**config.mk**
```make
export PLATFORM = ihp-sg13g2
export DESIGN_NAME = bomb_timer_flat
export DESIGN_NICKNAME = d
export VERILOG_FILES = /design/src/rtl/bomb_timer_pkg.sv /design/src/rtl/bomb_timer_if.sv /design/src/rtl/bomb_timer_bcd_down_digit.sv /design/src/rtl/bomb_timer.sv /design/src/flat_wrapper.sv
export SDC_FILE = /design/constraint.sdc
export NUM_CORES = 1
export LEC_CHECK = 0
export BUFFER_PORTS_ARGS = -buffer_cell sg13g2_buf_1
export CORE_AREA = 20 20 105 100
export CTS_CLUSTER_SIZE = 6
export DETAILED_ROUTE_END_ITERATION = 10
export DIE_AREA = 0 0 125 120
export PLACE_DENSITY_LB_ADDON = 0.12
export SLEW_MARGIN = 15
export SYNTH_ARGS = -nofsm -noshare
export SYNTH_HDL_FRONTEND = slang
export SYNTH_SLANG_ARGS = --single-unit
```
**constraint.sdc**
```tcl
create_clock -name clk -period 2.7 [get_ports clk]
set_input_delay 0.135 -clock clk [delete_from_list [all_inputs] [get_ports clk]]
set_output_delay 0.135 -clock clk [all_outputs]
set_load 0.05 [all_outputs]
```
**src/rtl/bomb_timer_pkg.sv**
```systemverilog
// ---------------------------------------------------------------------------
// bomb_timer_pkg
//   Shared types and constants for the bomb countdown timer slice.
//   - bcd_t    : one binary-coded-decimal digit (legal codes 0..9)
//   - BCD_MAX  : largest legal BCD digit, the wrap target of a decrement
//   - BCD_ZERO : smallest legal BCD digit
//   - bcdToBin : helper turning a two-digit BCD count into its 7-bit value
// ---------------------------------------------------------------------------
package bomb_timer_pkg;

  typedef logic [3:0] bcd_t;

  localparam bcd_t BCD_MAX  = 4'd9;
  localparam bcd_t BCD_ZERO = 4'd0;

  // tens*10 + ones; 99 is the largest legal input and fits in 7 bits.
  function automatic logic [6:0] bcdToBin(input bcd_t tens, input bcd_t ones);
    logic [6:0] tensBin;
    logic [6:0] onesBin;
    tensBin  = {3'b000, tens};
    onesBin  = {3'b000, ones};
    bcdToBin = (tensBin * 7'd10) + onesBin;
  endfunction

endpackage

```
**src/rtl/bomb_timer_if.sv**
```systemverilog
// ---------------------------------------------------------------------------
// bomb_timer_if
//   Signal bundle between the bomb control FSM and the countdown timer.
//
//   Signalling contract (no valid/ready pairs on this link): countLoadN and
//   countEnable are levels sampled on every rising clk edge; oneSecPulse is
//   a single-cycle strobe that the FSM must act on in the cycle it is high;
//   timerEnd, tensDigit, onesDigit (and warning) are levels that are valid
//   in every cycle outside reset and need no acknowledgement.
//
//   Signals:
//     countLoadN  FSM -> timer  synchronous load of the preset, active-low
//     countEnable FSM -> timer  permits a decrement on each oneSecPulse
//     oneSecPulse timer -> FSM  one-clk strobe once per CLK_FREQ_HZ cycles
//     timerEnd    timer -> FSM  high while the count is 00
//     tensDigit   timer -> FSM  BCD tens digit for the display path
//     onesDigit   timer -> FSM  BCD ones digit for the display path
//     warning     timer -> FSM  final-seconds indicator, only present when
//                               BOMB_TIMER_WARN_EN is defined
//
//   Modports: master = FSM side, slave = timer side.
// ---------------------------------------------------------------------------
interface bomb_timer_if;
  import bomb_timer_pkg::*;

  logic countLoadN;
  logic countEnable;
  logic oneSecPulse;
  logic timerEnd;
  bcd_t tensDigit;
  bcd_t onesDigit;
`ifdef BOMB_TIMER_WARN_EN
  logic warning;
`endif

`ifdef BOMB_TIMER_WARN_EN
  modport master (
    output countLoadN,
    output countEnable,
    input  oneSecPulse,
    input  timerEnd,
    input  tensDigit,
    input  onesDigit,
    input  warning
  );

  modport slave (
    input  countLoadN,
    input  countEnable,
    output oneSecPulse,
    output timerEnd,
    output tensDigit,
    output onesDigit,
    output warning
  );
`else
  modport master (
    output countLoadN,
    output countEnable,
    input  oneSecPulse,
    input  timerEnd,
    input  tensDigit,
    input  onesDigit
  );

  modport slave (
    input  countLoadN,
    input  countEnable,
    output oneSecPulse,
    output timerEnd,
    output tensDigit,
    output onesDigit
  );
`endif

endinterface

```
**src/rtl/bomb_timer_bcd_down_digit.sv**
```systemverilog
// ---------------------------------------------------------------------------
// bcd_down_digit
//   One BCD digit of a cascadable down-counter.
//   Load has priority over decrement; a decrement from 0 wraps to 9 and
//   raises borrow in the same cycle so the next-higher digit can follow.
//
//   Parameters:
//     RESET_VAL  digit value held while resetN is low
//   Ports:
//     clk      input   system clock, rising edge
//     resetN   input   asynchronous reset, active-low
//     load     input   synchronous load of loadVal
//     loadVal  input   BCD value taken on load
//     dec      input   decrement request for this cycle
//     digit    output  registered BCD digit
//     borrow   output  combinational: dec && digit == 0
// ---------------------------------------------------------------------------
module bcd_down_digit
  import bomb_timer_pkg::*;
#(
  parameter bcd_t RESET_VAL = BCD_ZERO
) (
  input  logic clk,
  input  logic resetN,
  input  logic load,
  input  bcd_t loadVal,
  input  logic dec,
  output bcd_t digit,
  output logic borrow
);

  bcd_t digitQ;

  always_ff @(posedge clk or negedge resetN) begin
    if (!resetN) begin
      digitQ <= RESET_VAL;
    end else if (load) begin
      digitQ <= loadVal;
    end else if (dec) begin
      digitQ <= (digitQ == BCD_ZERO) ? BCD_MAX : (digitQ - 4'd1);
    end
  end

  assign digit  = digitQ;
  assign borrow = dec && (digitQ == BCD_ZERO);

endmodule

```
**src/rtl/bomb_timer.sv**
```systemverilog
// ---------------------------------------------------------------------------
// bomb_timer
//   Countdown timer stage beside the bomb control FSM: a free-running
//   one-second prescaler plus a two-digit BCD down-counter that stops at 00.
//
//   Optional feature macro: BOMB_TIMER_WARN_EN adds the warning output,
//   high while 00 < count <= WARN_SEC.
//
//   Parameters:
//     CLK_FREQ_HZ  clk cycles per oneSecPulse period (>= 2)
//     PRESET_TENS  tens digit loaded on countLoadN (0..9)
//     PRESET_ONES  ones digit loaded on countLoadN (0..9)
//     WARN_SEC     warning threshold in seconds (1..99), warning build only
//   Ports:
//     clk     input  system clock, rising edge
//     resetN  input  asynchronous reset, active-low
//     bus     slave modport of bomb_timer_if (countLoadN, countEnable in;
//             oneSecPulse, timerEnd, tensDigit, onesDigit, [warning] out)
// ---------------------------------------------------------------------------
module bomb_timer
  import bomb_timer_pkg::*;
#(
  parameter int CLK_FREQ_HZ = 50_000_000,
  parameter int PRESET_TENS = 3,
  parameter int PRESET_ONES = 0,
  parameter int WARN_SEC    = 5
) (
  input  logic         clk,
  input  logic         resetN,
  bomb_timer_if.slave  bus
);

  // Guard the width against degenerate tiny periods so the vector is legal.
  localparam int PRE_W = (CLK_FREQ_HZ > 1) ? $clog2(CLK_FREQ_HZ) : 1;
  localparam logic [PRE_W-1:0] PRE_LAST = PRE_W'(CLK_FREQ_HZ - 1);

  localparam bcd_t PRESET_T = bcd_t'(PRESET_TENS);
  localparam bcd_t PRESET_O = bcd_t'(PRESET_ONES);

  // -------------------------------------------------------------------------
  // Prescaler: free-running, deliberately untouched by countLoadN and
  // countEnable so lamp blinking keeps its time base in every FSM state.
  // The pulse is registered from the terminal count, so it appears in the
  // cycle after the prescaler holds CLK_FREQ_HZ-1 (CLK_FREQ_HZ cycles after
  // reset release for the first one).
  // -------------------------------------------------------------------------
  logic [PRE_W-1:0] prescaler;
  logic             pulseQ;
  logic             atLast;

  assign atLast = (prescaler == PRE_LAST);

  always_ff @(posedge clk or negedge resetN) begin
    if (!resetN) begin
      prescaler <= '0;
      pulseQ    <= 1'b0;
    end else begin
      pulseQ    <= atLast;
      prescaler <= atLast ? '0 : (prescaler + PRE_W'(1));
    end
  end

  // -------------------------------------------------------------------------
  // Two-digit BCD down-counter built from cascaded digits.
  // Saturation at 00 comes from gating the ones decrement with timerEnd;
  // the tens digit only ever moves on a ones borrow.
  // -------------------------------------------------------------------------
  logic load;
  logic onesDec;
  logic onesBorrow;
  logic tensBorrow;
  logic timerEndC;
  bcd_t tens;
  bcd_t ones;

  assign load    = !bus.countLoadN;
  assign onesDec = bus.countEnable && pulseQ && !timerEndC;

  bcd_down_digit #(
    .RESET_VAL (PRESET_O)
  ) uOnes (
    .clk     (clk),
    .resetN  (resetN),
    .load    (load),
    .loadVal (PRESET_O),
    .dec     (onesDec),
    .digit   (ones),
    .borrow  (onesBorrow)
  );

  bcd_down_digit #(
    .RESET_VAL (PRESET_T)
  ) uTens (
    .clk     (clk),
    .resetN  (resetN),
    .load    (load),
    .loadVal (PRESET_T),
    .dec     (onesBorrow),
    .digit   (tens),
    .borrow  (tensBorrow)
  );

  // A tens borrow can only occur from 00, which the timerEnd gate prevents,
  // so it is intentionally left unconnected beyond this point.
  logic unusedTensBorrow;
  assign unusedTensBorrow = tensBorrow;

  assign timerEndC = (tens == BCD_ZERO) && (ones == BCD_ZERO);

  assign bus.oneSecPulse = pulseQ;
  assign bus.timerEnd    = timerEndC;
  assign bus.tensDigit   = tens;
  assign bus.onesDigit   = ones;

`ifdef BOMB_TIMER_WARN_EN
  // -------------------------------------------------------------------------
  // Final-seconds indicator: purely combinational from the digits, so it
  // falls in the same cycle timerEnd rises.
  // -------------------------------------------------------------------------
  localparam logic [6:0] WARN_LIMIT = 7'(WARN_SEC);

  logic [6:0] countBin;

  assign countBin    = bcdToBin(tens, ones);
  assign bus.warning = (countBin != 7'd0) && (countBin <= WARN_LIMIT);
`endif

endmodule

```
**src/flat_wrapper.sv**
```systemverilog
// flat-port wrapper written by rule: the top's interface ports become plain ports
module bomb_timer_flat import bomb_timer_pkg::*;
#(
  parameter int CLK_FREQ_HZ = 50_000_000,
  parameter int PRESET_TENS = 3,
  parameter int PRESET_ONES = 0,
  parameter int WARN_SEC    = 5
)
  (clk, resetN, bus_countLoadN, bus_countEnable, bus_oneSecPulse, bus_timerEnd, bus_tensDigit, bus_onesDigit);
  bomb_timer_if bus_i ();
  input  logic clk;
  input  logic resetN;
  input wire logic [$bits(bus_i.countLoadN)-1:0] bus_countLoadN;
  input wire logic [$bits(bus_i.countEnable)-1:0] bus_countEnable;
  output wire logic [$bits(bus_i.oneSecPulse)-1:0] bus_oneSecPulse;
  output wire logic [$bits(bus_i.timerEnd)-1:0] bus_timerEnd;
  output wire logic [$bits(bus_i.tensDigit)-1:0] bus_tensDigit;
  output wire logic [$bits(bus_i.onesDigit)-1:0] bus_onesDigit;
  assign bus_i.countLoadN = bus_countLoadN;
  assign bus_i.countEnable = bus_countEnable;
  assign bus_oneSecPulse = bus_i.oneSecPulse;
  assign bus_timerEnd = bus_i.timerEnd;
  assign bus_tensDigit = bus_i.tensDigit;
  assign bus_onesDigit = bus_i.onesDigit;
  bomb_timer #(.CLK_FREQ_HZ(CLK_FREQ_HZ), .PRESET_TENS(PRESET_TENS), .PRESET_ONES(PRESET_ONES), .WARN_SEC(WARN_SEC)) u_core (.clk(clk), .resetN(resetN), .bus(bus_i));
endmodule
```
Yosys cells after proc, flatten, opt, wreduce, memory -nomap -nowiden --
Index checks and enable logic that the tools add are counted.
Cells by class: reductions and logical operators 7, multiplexer cells 7, add/sub/neg operators 3, eq/ne operators 3
Operator list (number):
- 26-bit by 1-bit adder with 26-bit output, second input constant | 1
- 26-bit equality test, second input constant | 1
- 26-bit two-way mux | 1
- 4-bit two-way mux | 6
- 4-bit zero test | 2
- 4-bit by 1-bit subtractor with 4-bit output, second input constant | 2
- 1-bit logical AND | 4
- 2-bit by 1-bit != test with 1-bit output, second input constant | 2
- 1-bit zero test | 1
Storage, ports and cells: output and inout bits 10, bits of input ports 4, word-level logic and storage cells 24, register bits after elaboration 35

Longest topological paths before layout --
Gate-level depths: netlist of run 1.
depth in word-level cells 7, mapped depth 6, mapped depth without buffers 4

Modules after synthesis --
Synthesis of run 1 repeated with hierarchy kept, for this count alone.
Unflattened totals: cell total of the unflattened synthesis 191, area, all modules 3392.9 µm²
Modules (own cells, without submodules):
- bomb_timer | cells an instance 137, area each 2556.5 µm², instances 1, sequential area each 1322.7 µm²
- bcd_down_digit (u_core.uOnes) | cells an instance 29, area each 428.2 µm², instances 1, sequential area each 196.0 µm²
- bcd_down_digit (u_core.uTens) | cells an instance 25, area each 408.2 µm², instances 1, sequential area each 196.0 µm²

Least setup slack after synthesis of run 1 --
OpenSTA, ideal clock, no wires.
path type flip-flop to flip-flop, start reg u_core.uOnes.digitQ[0], in the netlist u_core.uOnes.digit[0], end reg u_core.uOnes.digitQ[0], in the netlist u_core.uOnes.digit[0], data arrival time 1.212 ns, setup time 0.126 ns, required time 2.574 ns, slack 1.363 ns, clock period less this slack 1.337 ns, stages on the path, launching flop included 6, path buffers 1, cells stage by stage dfrbpq_1 > nor4_1 > and4_1 > buf_1 > or3_1 > a21oi_1
Between the ends: cells in the longest elaborated chain, start to end 5, elaborated cells on any way between the ends 9, those cells by class add/sub (1); eq/ne (1); mux (3); reduce/logical (4)
RTL lines:
- start, declared | RTL line bomb_timer_bcd_down_digit.sv:32 | bcd_t digitQ;
- start signal, assigned | RTL line bomb_timer_bcd_down_digit.sv:38 | digitQ <= loadVal;
- start signal, assigned | RTL line bomb_timer_bcd_down_digit.sv:40 | digitQ <= (digitQ == BCD_ZERO) ? BCD_MAX : (digitQ - 4'd1);
- 4-bit zero test | RTL line bomb_timer.sv:108 | assign timerEndC = (tens == BCD_ZERO) && (ones == BCD_ZERO);
- 1-bit logical AND | RTL line bomb_timer.sv:108
- via bus_timerEnd | RTL line flat_wrapper.sv:16 | output wire logic [$bits(bus_i.timerEnd)-1:0] bus_timerEnd;
- 1-bit zero test | RTL line bomb_timer.sv:77 | assign onesDec = bus.countEnable && pulseQ && !timerEndC;
- 1-bit logical AND | RTL line bomb_timer.sv:77
- 2-bit by 1-bit != test with 1-bit output (no line)
The timed path passes the listed nets, and every way through them passes these cells. The select of a mux whose other input is x is not followed. A chain may end at the register's enable or synchronous reset.

Worst setup path after layout of run 1 --
start reg u_core.uOnes.digitQ[0], in the netlist u_core.uOnes.digit[0], end out bus_timerEnd
Between the ends: cells in the longest elaborated chain, start to end 2
RTL lines (RTL line):
- 4-bit zero test | bomb_timer.sv:108
- 1-bit logical AND | bomb_timer.sv:108
- end, declared | flat_wrapper.sv:16
Every way passes these cells.

==> results of run 1 <==
where the power goes:
group	switching (mW)	internal, mW
Sequential	0.0000000000000000170	0.694
Clock	0.119	0.127
Combinational	0.00823	0.00182
metal layers:
layer	global-route usage (%)	vias up	part of all wire [%]
Metal1	-	751	-
Metal2	12.9	614	54
Metal3	7.89	24	44
Metal4	0.193	2	2.1
Metal5	0	-	0.080
worst max path at each step:
stage	endpoint	slack (ps)	cells past startpoint
2_1_floorplan	u_core.uOnes.digit[0]$_DFFE_PN0P_	1360	5
3_3_place_gp	u_core.prescaler[25]$_DFF_PN0_	1370	5
3_5_place_dp	u_core.prescaler[23]$_DFF_PN0_	1320	5
4_1_cts	bus_timerEnd	1260	3
5_1_grt	bus_timerEnd	1140	3
6_report	bus_timerEnd	1270	3
critical path, cell delays in order (launching register included):
cell and delay [ps]:
dfrbpq_1 230, nor4_1 290, and4_1 310, buf_1 240
state kept, by name, indices dropped and copies added (netlist names):
name / flops
u_core.bus.oneSecPulse: 1
u_core.prescaler: 26
u_core.uOnes.digit: 4
u_core.uTens.digit: 4
cell type report:
class / instances / area (µm²)
clock inverters: 5 / 27.2
repair buffers: 22 / 160
flip-flops and latches: 35 / 1710
multi-input cells: 135 / 1430
clock buffers: 9 / 131
inverters: 10 / 54.4
fillers: 355 / 2870
synthesized netlist by cell type:
master | n | area share, %
nor2_1 | 11 | 2.4
nor3_1 | 4 | 1.1
nand4_1 | 15 | 5.0
nor2b_1 | 4 | 1.1
buf_8 | 1 | 0.72
or3_1 | 8 | 3.1
inv_1 | 10 | 1.7
and4_1 | 7 | 3.1
mux2_1 | 2 | 1.1
dfrbpq_1 | 35 | 52
nand3_1 | 9 | 2.5
nand2_1 | 12 | 2.7
nand3b_1 | 1 | 0.39
a21oi_1 | 12 | 3.3
a21o_1 | 2 | 0.78
or2_1 | 2 | 0.55
nor4_2 | 1 | 0.67
xnor2_1 | 13 | 5.8
buf_1 | 5 | 1.1
and2_1 | 8 | 2.2
o21ai_1 | 13 | 3.6
xor2_1 | 3 | 1.3
or4_1 | 2 | 0.89
buf_2 | 1 | 0.28
and3_1 | 2 | 0.78
nor4_1 | 4 | 1.3
cells by family after synthesis:
kind of cell / synth area share (%)
AO/OA/AOI/OAI: 7.71
XOR/XNOR: 7.10
buffers and inverters: 3.77
flip-flops: 52.4
multiplexers: 1.11
AND/OR/NAND/NOR: 27.9
metrics by stage:
step,utilization (%),total power [mW],worst slack (ps),hold slack [ps]
after floorplan,-,0.703,1360,222
after global placement,52.6,0.712,1370,283
after detailed placement,52.6,0.712,1320,295
after CTS,55.1,0.963,1260,76.2
after global routing,55.1,0.981,1140,74.7
final,55.1,0.951,1270,86.9
layout by cell type, fill, tap and decap left out, drive strengths merged:
| cell type | n |
|---|---|
| a21o | 2 |
| a21oi | 12 |
| and2 | 8 |
| and3 | 2 |
| and4 | 7 |
| buf | 31 |
| dfrbpq | 35 |
| inv | 15 |
| mux2 | 2 |
| nand2 | 12 |
| nand3 | 9 |
| nand3b | 1 |
| nand4 | 15 |
| nor2 | 11 |
| nor2b | 4 |
| nor3 | 4 |
| nor4 | 5 |
| o21ai | 13 |
| or2 | 2 |
| or3 | 8 |
| or4 | 2 |
| xnor2 | 13 |
| xor2 | 3 |
==> metrics.txt, run 1 <==
# TYPE chip_impl_metric gauge
chip_impl_info{name="status",value="finished, final reports clean"} 1
chip_impl_metric{name="cellPowerDensity",unit="nW/µm²"} 270
chip_impl_metric{name="grt_util_all_layers",unit="%"} 5.07
chip_impl_metric{name="cellLeakagePower",unit="nW"} 192
chip_impl_metric{name="die_area",unit="µm²"} 15000
chip_impl_metric{name="initial_antenna_violation_count",unit=""} 0
chip_impl_metric{name="r2r_cells",unit=""} 5
chip_impl_metric{name="wl_metal3",unit="mm"} 2.21
chip_impl_metric{name="metal2_length",unit="mm"} 2.70
chip_impl_metric{name="drt.antenna.violating_nets",unit=""} 0
chip_impl_metric{name="detailroute.via_count",unit=""} 1391
chip_impl_metric{name="postSynthAreaPerCell",unit="µm²"} 17.5
chip_impl_metric{name="num-nets-final",unit=""} 217
chip_impl_metric{name="first_pass_grt_wire_length",unit="mm"} 8.45
chip_impl_info{name="setup.worst_path.end_class",value="primary output"} 1
chip_impl_metric{name="taps",unit=""} 0
chip_impl_metric{name="finalSetupViolations",unit=""} 0
chip_impl_metric{name="post_cts.resized_instances",unit=""} 0
chip_impl_metric{name="synth.yosys.seq_area_share",unit="%"} 52.4
chip_impl_info{name="clock-root-buffer",value="buf_4"} 1
chip_impl_metric{name="cts-hold-fix-buffers",unit=""} 0
chip_impl_metric{name="slew_headroom",unit="%"} 86.2
chip_impl_metric{name="ir_worst_vdd",unit="µV"} 1800
chip_impl_metric{name="dpl_cell_area",unit="µm²"} 3360
chip_impl_metric{name="synth.distinct_cells",unit=""} 26
chip_impl_info{name="grt_setup_unrepaired",value="no"} 1
chip_impl_metric{name="routed_via_density",unit=""} 6.44
chip_impl_metric{name="placementRows",unit=""} 20
chip_impl_metric{name="finalHoldViolCount",unit=""} 0
chip_impl_metric{name="synthesis.area",unit="µm²"} 3270
chip_impl_metric{name="synth_cells",unit=""} 187
chip_impl_metric{name="grt_overflow_total",unit=""} 0
chip_impl_metric{name="clk-insertion-delay-late",unit="ps"} 220
chip_impl_metric{name="grt_max_degree",unit=""} 9
chip_impl_metric{name="portBuffers",unit=""} 13
chip_impl_metric{name="r2r_setup_slack",unit="ps"} 1300
chip_impl_metric{name="first_global_vias",unit=""} 1466
chip_impl_metric{name="htree_levels",unit=""} 3
chip_impl_info{name="critical_path.reg2reg.endpoint",value="u_core.prescaler[20]$_DFF_PN0_"} 1
chip_impl_metric{name="dp.cells",unit=""} 202
chip_impl_info{name="element_type_at_the_critical_path_start",value="flip-flop"} 1
chip_impl_metric{name="drt_drc_violations_left",unit=""} 0
chip_impl_metric{name="initial_utilization",unit="%"} 51.2
chip_impl_metric{name="worstPathRequired",unit="ps"} 2570
chip_impl_metric{name="insertedDiodeCount",unit=""} 0
chip_impl_metric{name="routedWlPerCell",unit="µm"} 23.2
chip_impl_info{name="hp-class",value="in2reg"} 1
chip_impl_metric{name="timing.max_cap.violations",unit=""} 0
chip_impl_metric{name="total_clock_sinks",unit=""} 35
chip_impl_metric{name="cts_inserted_buffers",unit=""} 9
chip_impl_metric{name="ios",unit=""} 14
chip_impl_metric{name="fin_worst_skew",unit="ps"} 3.51
chip_impl_metric{name="clock.fmax",unit="GHz"} 0.698
chip_impl_metric{name="max_slew.worst_pin.slew",unit="ps"} 346
chip_impl_metric{name="slew_viol_final",unit=""} 0
chip_impl_metric{name="clk_path_buf_depth",unit=""} 2
chip_impl_info{name="critPathLaunch",value="u_core.uOnes.digit[0]$_DFFE_PN0P_"} 1
chip_impl_metric{name="metal4_wirelength",unit="µm"} 104
chip_impl_metric{name="core_region_area",unit="µm²"} 6390
chip_impl_metric{name="gpl.final_weighted_congestion",unit=""} 0.477
chip_impl_metric{name="wl",unit="mm"} 5.01
chip_impl_metric{name="initialDrtViolationCount",unit=""} 80
chip_impl_metric{name="post_cts.repair.setup_buffers",unit=""} 0
chip_impl_metric{name="post_route_cells_drive_above_1_share",unit="%"} 4.63
chip_impl_metric{name="first_pass_iters",unit=""} 5
chip_impl_metric{name="synth.net_count",unit=""} 191
chip_impl_metric{name="fp.dieH",unit="µm"} 120
chip_impl_metric{name="layout-area-overhead-vs-synth",unit="%"} 7.60
chip_impl_info{name="tritoncts",value="done"} 1
chip_impl_metric{name="dp.final_hpwl",unit="mm"} 3.79
chip_impl_metric{name="clk_pin_slew_worst_paths",unit="ps"} 40
chip_impl_metric{name="worst-path-max-fanout",unit=""} 7
chip_impl_metric{name="holdPathStages",unit=""} 2
chip_impl_metric{name="fin_area",unit="µm²"} 3520
chip_impl_info{name="hold_start",value="bus_countLoadN"} 1
chip_impl_info{name="hold-path-endpoint",value="u_core.uOnes.digit[2]$_DFFE_PN0P_"} 1
chip_impl_metric{name="die_x",unit="µm"} 125
chip_impl_metric{name="setup_total_negative_slack",unit="ps"} 0
chip_impl_metric{name="synth_seq_cells",unit=""} 35
chip_impl_metric{name="fin_crit",unit="ps"} 1430
chip_impl_info{name="r2r-start",value="u_core.prescaler[0]$_DFF_PN0_"} 1
chip_impl_metric{name="layoutNonFillerInstCount",unit=""} 216
chip_impl_metric{name="number_of_max_fanout_violations_in_the_final_report",unit=""} 0
chip_impl_metric{name="timing.final.crit_share",unit="%"} 53.0
chip_impl_info{name="path_class",value="reg2out"} 1
chip_impl_metric{name="ys.warnings.count",unit=""} 1
chip_impl_metric{name="arrival",unit="ps"} 1300
Power figures use the tool's default switching activity.
==> inputs of run 2 (changes only) <==
--- a/config.mk
+++ b/config.mk
@@ -5,11 +5,12 @@
 export SDC_FILE = /design/constraint.sdc
 export NUM_CORES = 1
 export LEC_CHECK = 0
+export ABC_AREA = 1
 export BUFFER_PORTS_ARGS = -buffer_cell sg13g2_buf_1
-export CORE_AREA = 20 20 105 100
+export CORE_AREA = 20 20 100 95
 export CTS_CLUSTER_SIZE = 6
 export DETAILED_ROUTE_END_ITERATION = 10
-export DIE_AREA = 0 0 125 120
+export DIE_AREA = 0 0 120 115
 export PLACE_DENSITY_LB_ADDON = 0.12
 export SLEW_MARGIN = 15
 export SYNTH_ARGS = -nofsm -noshare
==> constraint.sdc (replaced) <==
create_clock -name clk -period 1.2 [get_ports clk]
set_input_delay 0.06 -clock clk [delete_from_list [all_inputs] [get_ports clk]]
set_output_delay 0.06 -clock clk [all_outputs]
set_load 0.05 [all_outputs]
==> metrics.txt, run 2 <==
# TYPE chip_impl_metric gauge
chip_impl_info{name="status",value="finished with violations"} 1
chip_impl_info{name="failing_checks",value="negative setup slack"} 1
chip_impl_metric{name="clk-insertion-delay-late",unit="ps"} 220
chip_impl_metric{name="ys.warnings.count",unit=""} 1
chip_impl_metric{name="core_region_area",unit="µm²"} 5720
chip_impl_metric{name="postSynthAreaPerCell",unit="µm²"} 17.0
chip_impl_metric{name="grt_use_metal4",unit="%"} 0
chip_impl_metric{name="drt.antenna.violating_nets",unit=""} 0
chip_impl_metric{name="largest_register_ff_count",unit=""} 26
chip_impl_metric{name="power.switching_fraction",unit="%"} 16.6
chip_impl_metric{name="finalHoldViolCount",unit=""} 0
chip_impl_metric{name="synth_cells",unit=""} 171
chip_impl_metric{name="initial_utilization",unit="%"} 50.8
chip_impl_info{name="ys_top_cells_by_area",value="dfrbpq_1, nor2_1, inv_1, nor3_1, nand3_1"} 1
chip_impl_metric{name="ios",unit=""} 14
chip_impl_info{name="cell_taking_the_most_area_after_synthesis",value="dfrbpq_1"} 1
chip_impl_metric{name="placement.setup.worst_slack",unit="ps"} -365
chip_impl_info{name="hp-class",value="in2reg"} 1
chip_impl_metric{name="power.net_switching",unit="mW"} 0.383
chip_impl_metric{name="die_area",unit="µm²"} 13800
chip_impl_info{name="clock-root-buffer",value="buf_4"} 1
chip_impl_metric{name="clock.fmax",unit="GHz"} 0.625
chip_impl_metric{name="cts_inserted_buffers",unit=""} 9
chip_impl_metric{name="num-nets-final",unit=""} 248
chip_impl_info{name="synthTopCellsByCount",value="dfrbpq_1, inv_1, nor2_1, nor3_1"} 1
chip_impl_info{name="mostFrequentLayoutCells",value="buf_1, dfrbpq_1, inv_1"} 1
chip_impl_metric{name="die_x",unit="µm"} 120
chip_impl_metric{name="finalSetupViolations",unit=""} 14
chip_impl_metric{name="worst_hold_check_slack",unit="ps"} 60.2
chip_impl_info{name="largest_register",value="u_core.prescaler"} 1
chip_impl_metric{name="fin_crit",unit="ps"} 1600
chip_impl_metric{name="grt_max_degree",unit=""} 9
chip_impl_metric{name="timing.final.crit_share",unit="%"} 133
chip_impl_metric{name="total_power",unit="mW"} 2.31
chip_impl_metric{name="portBuffers",unit=""} 13
chip_impl_metric{name="pwr-share-seq",unit="%"} 69.2
chip_impl_metric{name="max_slew.worst_pin.slew",unit="ps"} 235
chip_impl_metric{name="clk_pin_slew_worst_paths",unit="ps"} 40
chip_impl_metric{name="synthDominantCellAreaShare",unit="%"} 59.0
chip_impl_info{name="ys.flop_type",value="dfrbpq_1"} 1
chip_impl_metric{name="wl_metal3",unit="mm"} 2.04
chip_impl_info{name="worst_path_max_delay_cell",value="dfrbpq_1"} 1
chip_impl_metric{name="worst-path-max-fanout",unit=""} 4
chip_impl_metric{name="htree_levels",unit=""} 3
chip_impl_metric{name="drt_drc_violations_left",unit=""} 0
chip_impl_metric{name="synthesis.area",unit="µm²"} 2910
chip_impl_metric{name="layout-area-overhead-vs-synth",unit="%"} 26.6
chip_impl_metric{name="routed_via_density",unit=""} 5.35
chip_impl_metric{name="fraction_of_metal2_tracks_used_by_global_routing",unit="%"} 13.2
chip_impl_metric{name="fp.dieH",unit="µm"} 115
chip_impl_metric{name="grt_util_all_layers",unit="%"} 5.12
chip_impl_metric{name="fin_worst_skew",unit="ps"} 6.12
chip_impl_metric{name="routedWlPerCell",unit="µm"} 18.8
chip_impl_metric{name="wl",unit="mm"} 4.69
chip_impl_info{name="path_common_cell",value="nor3_2"} 1
chip_impl_metric{name="total_clock_sinks",unit=""} 35
chip_impl_metric{name="combPwrFrac",unit="%"} 5.7
chip_impl_metric{name="slew_viol_final",unit=""} 0
chip_impl_info{name="crit_chain",value="nand2_2 > nor3_2 > nand4_1 > nor3_2 > nand4_1 > nor3_2 > nand3_1 > buf_1 > nor3_2 > buf_1 > xor2_1"} 1
chip_impl_metric{name="first_global_vias",unit=""} 1369
chip_impl_info{name="element_type_at_the_critical_path_start",value="flip-flop"} 1
chip_impl_metric{name="detailroute.via_count",unit=""} 1332
chip_impl_metric{name="timing.max_cap.violations",unit=""} 0
chip_impl_metric{name="dp.final_hpwl",unit="mm"} 3.34
chip_impl_metric{name="initialDrtViolationCount",unit=""} 71
chip_impl_metric{name="synth.yosys.seq_area_share",unit="%"} 59.0
chip_impl_metric{name="first_pass_grt_wire_length",unit="mm"} 7.56
chip_impl_metric{name="fill_cells",unit=""} 293
chip_impl_metric{name="grt_overflow_total",unit=""} 0
chip_impl_metric{name="synth_seq_cells",unit=""} 35
chip_impl_metric{name="cellLeakagePower",unit="nW"} 145
chip_impl_metric{name="worstPathRequired",unit="ps"} 1300
chip_impl_info{name="synth.most_common_cell",value="dfrbpq_1"} 1
chip_impl_metric{name="gpl.final_weighted_congestion",unit=""} 0.464
chip_impl_metric{name="synth.net_count",unit=""} 175
chip_impl_metric{name="slew_headroom",unit="%"} 90.6
chip_impl_metric{name="finalCoreUtilization",unit="%"} 64.3
chip_impl_metric{name="grt_use_metal3",unit="%"} 8.04
chip_impl_info{name="busiest_layer",value="Metal2"} 1
chip_impl_metric{name="critPathMaxStageDelay",unit="ps"} 190
chip_impl_metric{name="taps",unit=""} 0
chip_impl_metric{name="arrival",unit="ps"} 1700
chip_impl_metric{name="finalWorstSetupSlack",unit="ps"} -399
chip_impl_info{name="setup.worst_path.end_class",value="flip-flop"} 1
chip_impl_metric{name="cellPowerDensity",unit="nW/µm²"} 628
chip_impl_metric{name="clock_share_of_power",unit="%"} 25.2
chip_impl_info{name="grt_setup_unrepaired",value="yes"} 1
chip_impl_metric{name="ir_worst_vdd",unit="µV"} 3770
chip_impl_info{name="tritoncts",value="done"} 1
chip_impl_metric{name="synth.distinct_cells",unit=""} 24
chip_impl_metric{name="metal4_wirelength",unit="µm"} 97
chip_impl_metric{name="post_route_cells_drive_above_1_share",unit="%"} 22.9
chip_impl_info{name="mostFrequentLayoutCell",value="buf_1"} 1
chip_impl_metric{name="placementRows",unit=""} 19
chip_impl_metric{name="metal2_length",unit="mm"} 2.55
chip_impl_info{name="path_class",value="reg2reg"} 1
chip_impl_metric{name="intPower",unit="mW"} 1.93
chip_impl_metric{name="insertedDiodeCount",unit=""} 0
chip_impl_metric{name="initial_antenna_violation_count",unit=""} 0
chip_impl_metric{name="clk_path_buf_depth",unit=""} 2
chip_impl_metric{name="number_of_max_fanout_violations_in_the_final_report",unit=""} 0
chip_impl_metric{name="first_pass_iters",unit=""} 4
==> run 2: cell types whose count changed after synthesis, moves of 3 or more <==
cell / before / now
and4_1: 7 / 0
nor3_1: 4 / 14
buf_1: 5 / 1
nor2_1: 11 / 23
nor3_2: 0 / 4
xnor2_1: 13 / 5
nand4_1: 15 / 3
inv_1: 10 / 25
a21oi_1: 12 / 9
or3_1: 8 / 0
and2_1: 8 / 4
o21ai_1: 13 / 7
==> run 2: final cells by class <==
| cell class | count | area (µm²) | area share [%] |
|---|---|---|---|
| inverters | 26 | 154 | 4.19 |
| flip-flops and latches | 35 | 1730 | 46.9 |
| clock inverters | 5 | 27.2 | 0.739 |
| clock buffers | 11 | 145 | 3.94 |
| multi-input cells | 109 | 1140 | 31.0 |
| repair buffers | 63 | 490 | 13.3 |
==> run 2: logic make-up after synthesis <==
family	Yosys count	share of synthesized area, %
DFF	35	59.0
and+or+nand+nor	82	25.5
xor gates and xnor gates	10	4.99
buffers and inverters	27	5.18
AOI/OAI and AO/OA	17	5.43
==> run 2: repair_timing <==
item,CTS,global route
hold buffers,0,0
resized for setup,7,19
setup buffers,12,8
endpoints found under the setup margin,16,27
gates cloned,0,0
pin swaps,3,12
==> run 2: stage by stage <==
step           instance area (µm²)  setup TNS, ps  std cells
2_1_floorplan                 2950          -5100        171
3_3_place_gp                  3300          -2600        219
3_5_place_dp                  3300          -3460        219
4_1_cts                       3570          -3220        244
5_1_grt                       3680          -6580        249
6_report                      3680          -3960        249
==> run 2: path summary, 6_finish.rpt <==
kind	slack, ps	startpoint	endpoint	cells after the start
max reg2reg	-400	u_core.prescaler[1]$_DFF_PN0_	u_core.prescaler[24]$_DFF_PN0_	11
max in group asynchronous	760	resetN	u_core.uOnes.digit[3]$_DFFE_PN0P_	2
max	-400	u_core.prescaler[1]$_DFF_PN0_	u_core.prescaler[24]$_DFF_PN0_	11
min	60	bus_countLoadN	u_core.uTens.digit[1]$_DFFE_PN1P_	3
min in group asynchronous	140	resetN	u_core.prescaler[25]$_DFF_PN0_	1
min reg2reg	290	u_core.uOnes.digit[1]$_DFFE_PN0P_	u_core.uOnes.digit[1]$_DFFE_PN0P_	1
==> run 2: critical path, delay by kind of cell, from the launching register on <==
kind                   cells  cell delay, ps
buffers and inverters      2             210
XOR/XNOR                   1             100
AND/OR/NAND/NOR            8             960
flip-flops                 1             190
==> run 2: routing by layer <==
metal / vias to the layer above / share of wire [%]
Metal5: - / 0
Metal2: 577 / 54
Metal4: 0 / 2.1
Metal1: 734 / -
Metal3: 21 / 44
==> run 2: power groups by stage <==
stage | Clock, mW | Combinational [mW] | Sequential (mW)
after floorplan | 0 | 0.0731 | 1.63
after global placement | 0 | 0.125 | 1.62
after detailed placement | 0 | 0.127 | 1.62
after CTS | 0.599 | 0.129 | 1.60
after global routing | 0.646 | 0.141 | 1.60
final | 0.583 | 0.131 | 1.60
==> inputs of run 3 (changes only) <==
--- a/config.mk
+++ b/config.mk
@@ -6,11 +6,12 @@
 export NUM_CORES = 1
 export LEC_CHECK = 0
 export ABC_AREA = 1
+export ABC_CLOCK_PERIOD_IN_PS = 1200
 export BUFFER_PORTS_ARGS = -buffer_cell sg13g2_buf_1
-export CORE_AREA = 20 20 100 95
+export CORE_AREA = 20 20 105 100
 export CTS_CLUSTER_SIZE = 6
 export DETAILED_ROUTE_END_ITERATION = 10
-export DIE_AREA = 0 0 120 115
+export DIE_AREA = 0 0 125 120
 export PLACE_DENSITY_LB_ADDON = 0.12
 export SLEW_MARGIN = 15
 export SYNTH_ARGS = -nofsm -noshare
==> metrics.txt, run 3 (synthesized netlist as in run 2, its figures left out) <==
# TYPE chip_impl_metric gauge
chip_impl_metric{name="r2r_cells",unit=""} 11
chip_impl_metric{name="clk-insertion-delay-late",unit="ps"} 230
chip_impl_metric{name="worst_hold_check_slack",unit="ps"} 51.9
chip_impl_metric{name="worst-path-max-fanout",unit=""} 4
chip_impl_metric{name="number_of_max_fanout_violations_in_the_final_report",unit=""} 0
chip_impl_info{name="critical_path.reg2reg.endpoint",value="u_core.prescaler[24]$_DFF_PN0_"} 1
chip_impl_metric{name="clk_pin_slew_worst_paths",unit="ps"} 40
chip_impl_metric{name="cts-hold-fix-buffers",unit=""} 0
chip_impl_metric{name="initialDrtViolationCount",unit=""} 43
chip_impl_metric{name="drt_drc_violations_left",unit=""} 0
chip_impl_metric{name="largest_register_ff_count",unit=""} 26
chip_impl_metric{name="finalSetupViolations",unit=""} 14
chip_impl_info{name="clock-root-buffer",value="buf_4"} 1
chip_impl_metric{name="drt.antenna.violating_nets",unit=""} 0
chip_impl_metric{name="die_area",unit="µm²"} 15000
chip_impl_metric{name="core_region_area",unit="µm²"} 6390
chip_impl_info{name="crit_path_end",value="u_core.prescaler[24]$_DFF_PN0_"} 1
chip_impl_metric{name="slew_headroom",unit="%"} 90.9
chip_impl_metric{name="grt_util_all_layers",unit="%"} 4.99
chip_impl_info{name="mostFrequentLayoutCell",value="buf_1"} 1
chip_impl_metric{name="routedWlPerCell",unit="µm"} 19.4
chip_impl_info{name="element_type_at_the_critical_path_start",value="flip-flop"} 1
chip_impl_metric{name="clock.fmax",unit="GHz"} 0.634
chip_impl_metric{name="pwr-share-seq",unit="%"} 68.9
chip_impl_metric{name="grt_max_degree",unit=""} 9
chip_impl_metric{name="fp.dieH",unit="µm"} 120
chip_impl_metric{name="gpl.final_weighted_congestion",unit=""} 0.477
chip_impl_metric{name="dp.final_hpwl",unit="mm"} 3.45
chip_impl_metric{name="fin_crit",unit="ps"} 1580
chip_impl_metric{name="num-nets-final",unit=""} 249
chip_impl_metric{name="first_global_vias",unit=""} 1467
chip_impl_metric{name="layout-area-overhead-vs-synth",unit="%"} 26.8
chip_impl_metric{name="dp.cells",unit=""} 221
chip_impl_metric{name="r2r_setup_slack",unit="ps"} -380
chip_impl_metric{name="cellPowerDensity",unit="nW/µm²"} 630
chip_impl_info{name="status",value="finished with violations"} 1
chip_impl_metric{name="taps",unit=""} 0
chip_impl_metric{name="power.switching_fraction",unit="%"} 16.8
chip_impl_metric{name="first_pass_iters",unit=""} 4
chip_impl_info{name="hp-class",value="in2reg"} 1
chip_impl_metric{name="max_slew.worst_pin.slew",unit="ps"} 228
chip_impl_metric{name="fin_worst_skew",unit="ps"} 4.69
chip_impl_metric{name="timing.max_cap.violations",unit=""} 0
chip_impl_metric{name="finalHoldViolCount",unit=""} 0
chip_impl_metric{name="clock_share_of_power",unit="%"} 25.3
chip_impl_metric{name="slew_viol_final",unit=""} 0
chip_impl_metric{name="portBuffers",unit=""} 13
chip_impl_metric{name="post_route_cells_drive_above_1_share",unit="%"} 24.8
chip_impl_metric{name="intPower",unit="mW"} 1.93
chip_impl_metric{name="worstPathRequired",unit="ps"} 1300
chip_impl_metric{name="wl",unit="mm"} 4.84
chip_impl_info{name="failing_checks",value="negative setup slack"} 1
chip_impl_metric{name="detailroute.via_count",unit=""} 1313
chip_impl_metric{name="die_x",unit="µm"} 125
chip_impl_info{name="critPathLaunch",value="u_core.prescaler[1]$_DFF_PN0_"} 1
chip_impl_metric{name="htree_levels",unit=""} 3
chip_impl_metric{name="combPwrFrac",unit="%"} 5.7
chip_impl_info{name="setup.worst_path.end_class",value="flip-flop"} 1
chip_impl_metric{name="initial_antenna_violation_count",unit=""} 0
chip_impl_metric{name="arrival",unit="ps"} 1680
chip_impl_metric{name="ir_worst_vdd",unit="µV"} 4510
chip_impl_info{name="hold_start",value="bus_countLoadN"} 1
chip_impl_info{name="grt_setup_unrepaired",value="yes"} 1
chip_impl_metric{name="initial_utilization",unit="%"} 45.5
chip_impl_metric{name="total_clock_sinks",unit=""} 35
chip_impl_metric{name="routed_via_density",unit=""} 5.25
chip_impl_metric{name="power.net_switching",unit="mW"} 0.390
chip_impl_info{name="mostFrequentLayoutCells",value="buf_1, dfrbpq_1, inv_1"} 1
chip_impl_metric{name="finalWorstSetupSlack",unit="ps"} -377
chip_impl_metric{name="ios",unit=""} 14
chip_impl_metric{name="timing.final.crit_share",unit="%"} 131
chip_impl_info{name="largest_register",value="u_core.prescaler"} 1
chip_impl_metric{name="clk_path_buf_depth",unit=""} 2
chip_impl_metric{name="placementRows",unit=""} 20
chip_impl_metric{name="grt_overflow_total",unit=""} 0
chip_impl_metric{name="total_power",unit="mW"} 2.32
chip_impl_metric{name="finalCoreUtilization",unit="%"} 57.7
chip_impl_metric{name="cellLeakagePower",unit="nW"} 186
chip_impl_metric{name="first_pass_grt_wire_length",unit="mm"} 8.17
chip_impl_metric{name="cts_inserted_buffers",unit=""} 9
chip_impl_info{name="path_class",value="reg2reg"} 1
chip_impl_metric{name="insertedDiodeCount",unit=""} 0
chip_impl_info{name="tritoncts",value="done"} 1
chip_impl_metric{name="layoutNonFillerInstCount",unit=""} 250
chip_impl_info{name="r2r-start",value="u_core.prescaler[1]$_DFF_PN0_"} 1
-- run 3: worst min path at each step --
| stage | slack (ps) | cells after the start | end |
|---|---|---|---|
| 2_1_floorplan | 160 | 0 | u_core.bus.oneSecPulse$_DFF_PN0_ |
| 3_3_place_gp | 270 | 1 | u_core.uOnes.digit[1]$_DFFE_PN0P_ |
| 3_5_place_dp | 280 | 3 | u_core.uTens.digit[1]$_DFFE_PN1P_ |
| 4_1_cts | 40 | 3 | u_core.uTens.digit[0]$_DFFE_PN1P_ |
| 5_1_grt | 60 | 3 | u_core.uTens.digit[2]$_DFFE_PN0P_ |
| 6_report | 50 | 3 | u_core.uTens.digit[1]$_DFFE_PN1P_ |
-- run 3: critical path, cell delays in order, from the launching register on --
cell and delay [ps]:
dfrbpq_2 190, nand2_2 60, nor3_2 80, nand4_1 110, buf_2 110, nor3_2 70
nand4_1 190, nor3_2 120, nand3_1 170, nor3_2 150, buf_1 110, xor2_1 90
-- run 3: metal layers --
metal / global-route usage [%] / wire (µm) / share of wire (%) / up-vias
Metal1: - / - / - / 734
Metal5: 0 / 0 / 0 / -
Metal2: 12.6 / 2650 / 55 / 555
Metal4: 0.0963 / 134 / 2.8 / 0
Metal3: 7.93 / 2060 / 43 / 24
-- run 3: layout make-up --
type	instances	area, µm²
Fill cell	346	2700
Sequential cell	35	1730
Multi-Input combinational cell	109	1150
Timing Repair Buffer	64	481
Inverter	26	156
Clock buffer	11	145
Clock inverter	5	27.2
-- run 3: power by group through the flow --
stage          registers [mW]  clock network [mW]  logic [mW]
3_3_place_gp             1.62                   0       0.125
3_5_place_dp             1.62                   0       0.128
2_1_floorplan            1.63                   0      0.0731
6_report                 1.60               0.588       0.133
5_1_grt                  1.60               0.663       0.148
4_1_cts                  1.60               0.611       0.130
-- run 3: what timing repair did --
item                       CTS  global route
resized for setup            6            21
gates cloned                 0             0
setup buffers               20             7
pin swaps                    4            12
setup endpoints to repair   17            31
-- run 3: through the flow --
stage / cell area (µm²) / TNS (ps) / worst slack (ps)
global route: 3690 / -6660 / -531
global placement: 3320 / -2700 / -298
detailed placement: 3320 / -3490 / -357
finish: 3690 / -4050 / -377
CTS: 3650 / -4050 / -351
floorplan: 2950 / -5100 / -507
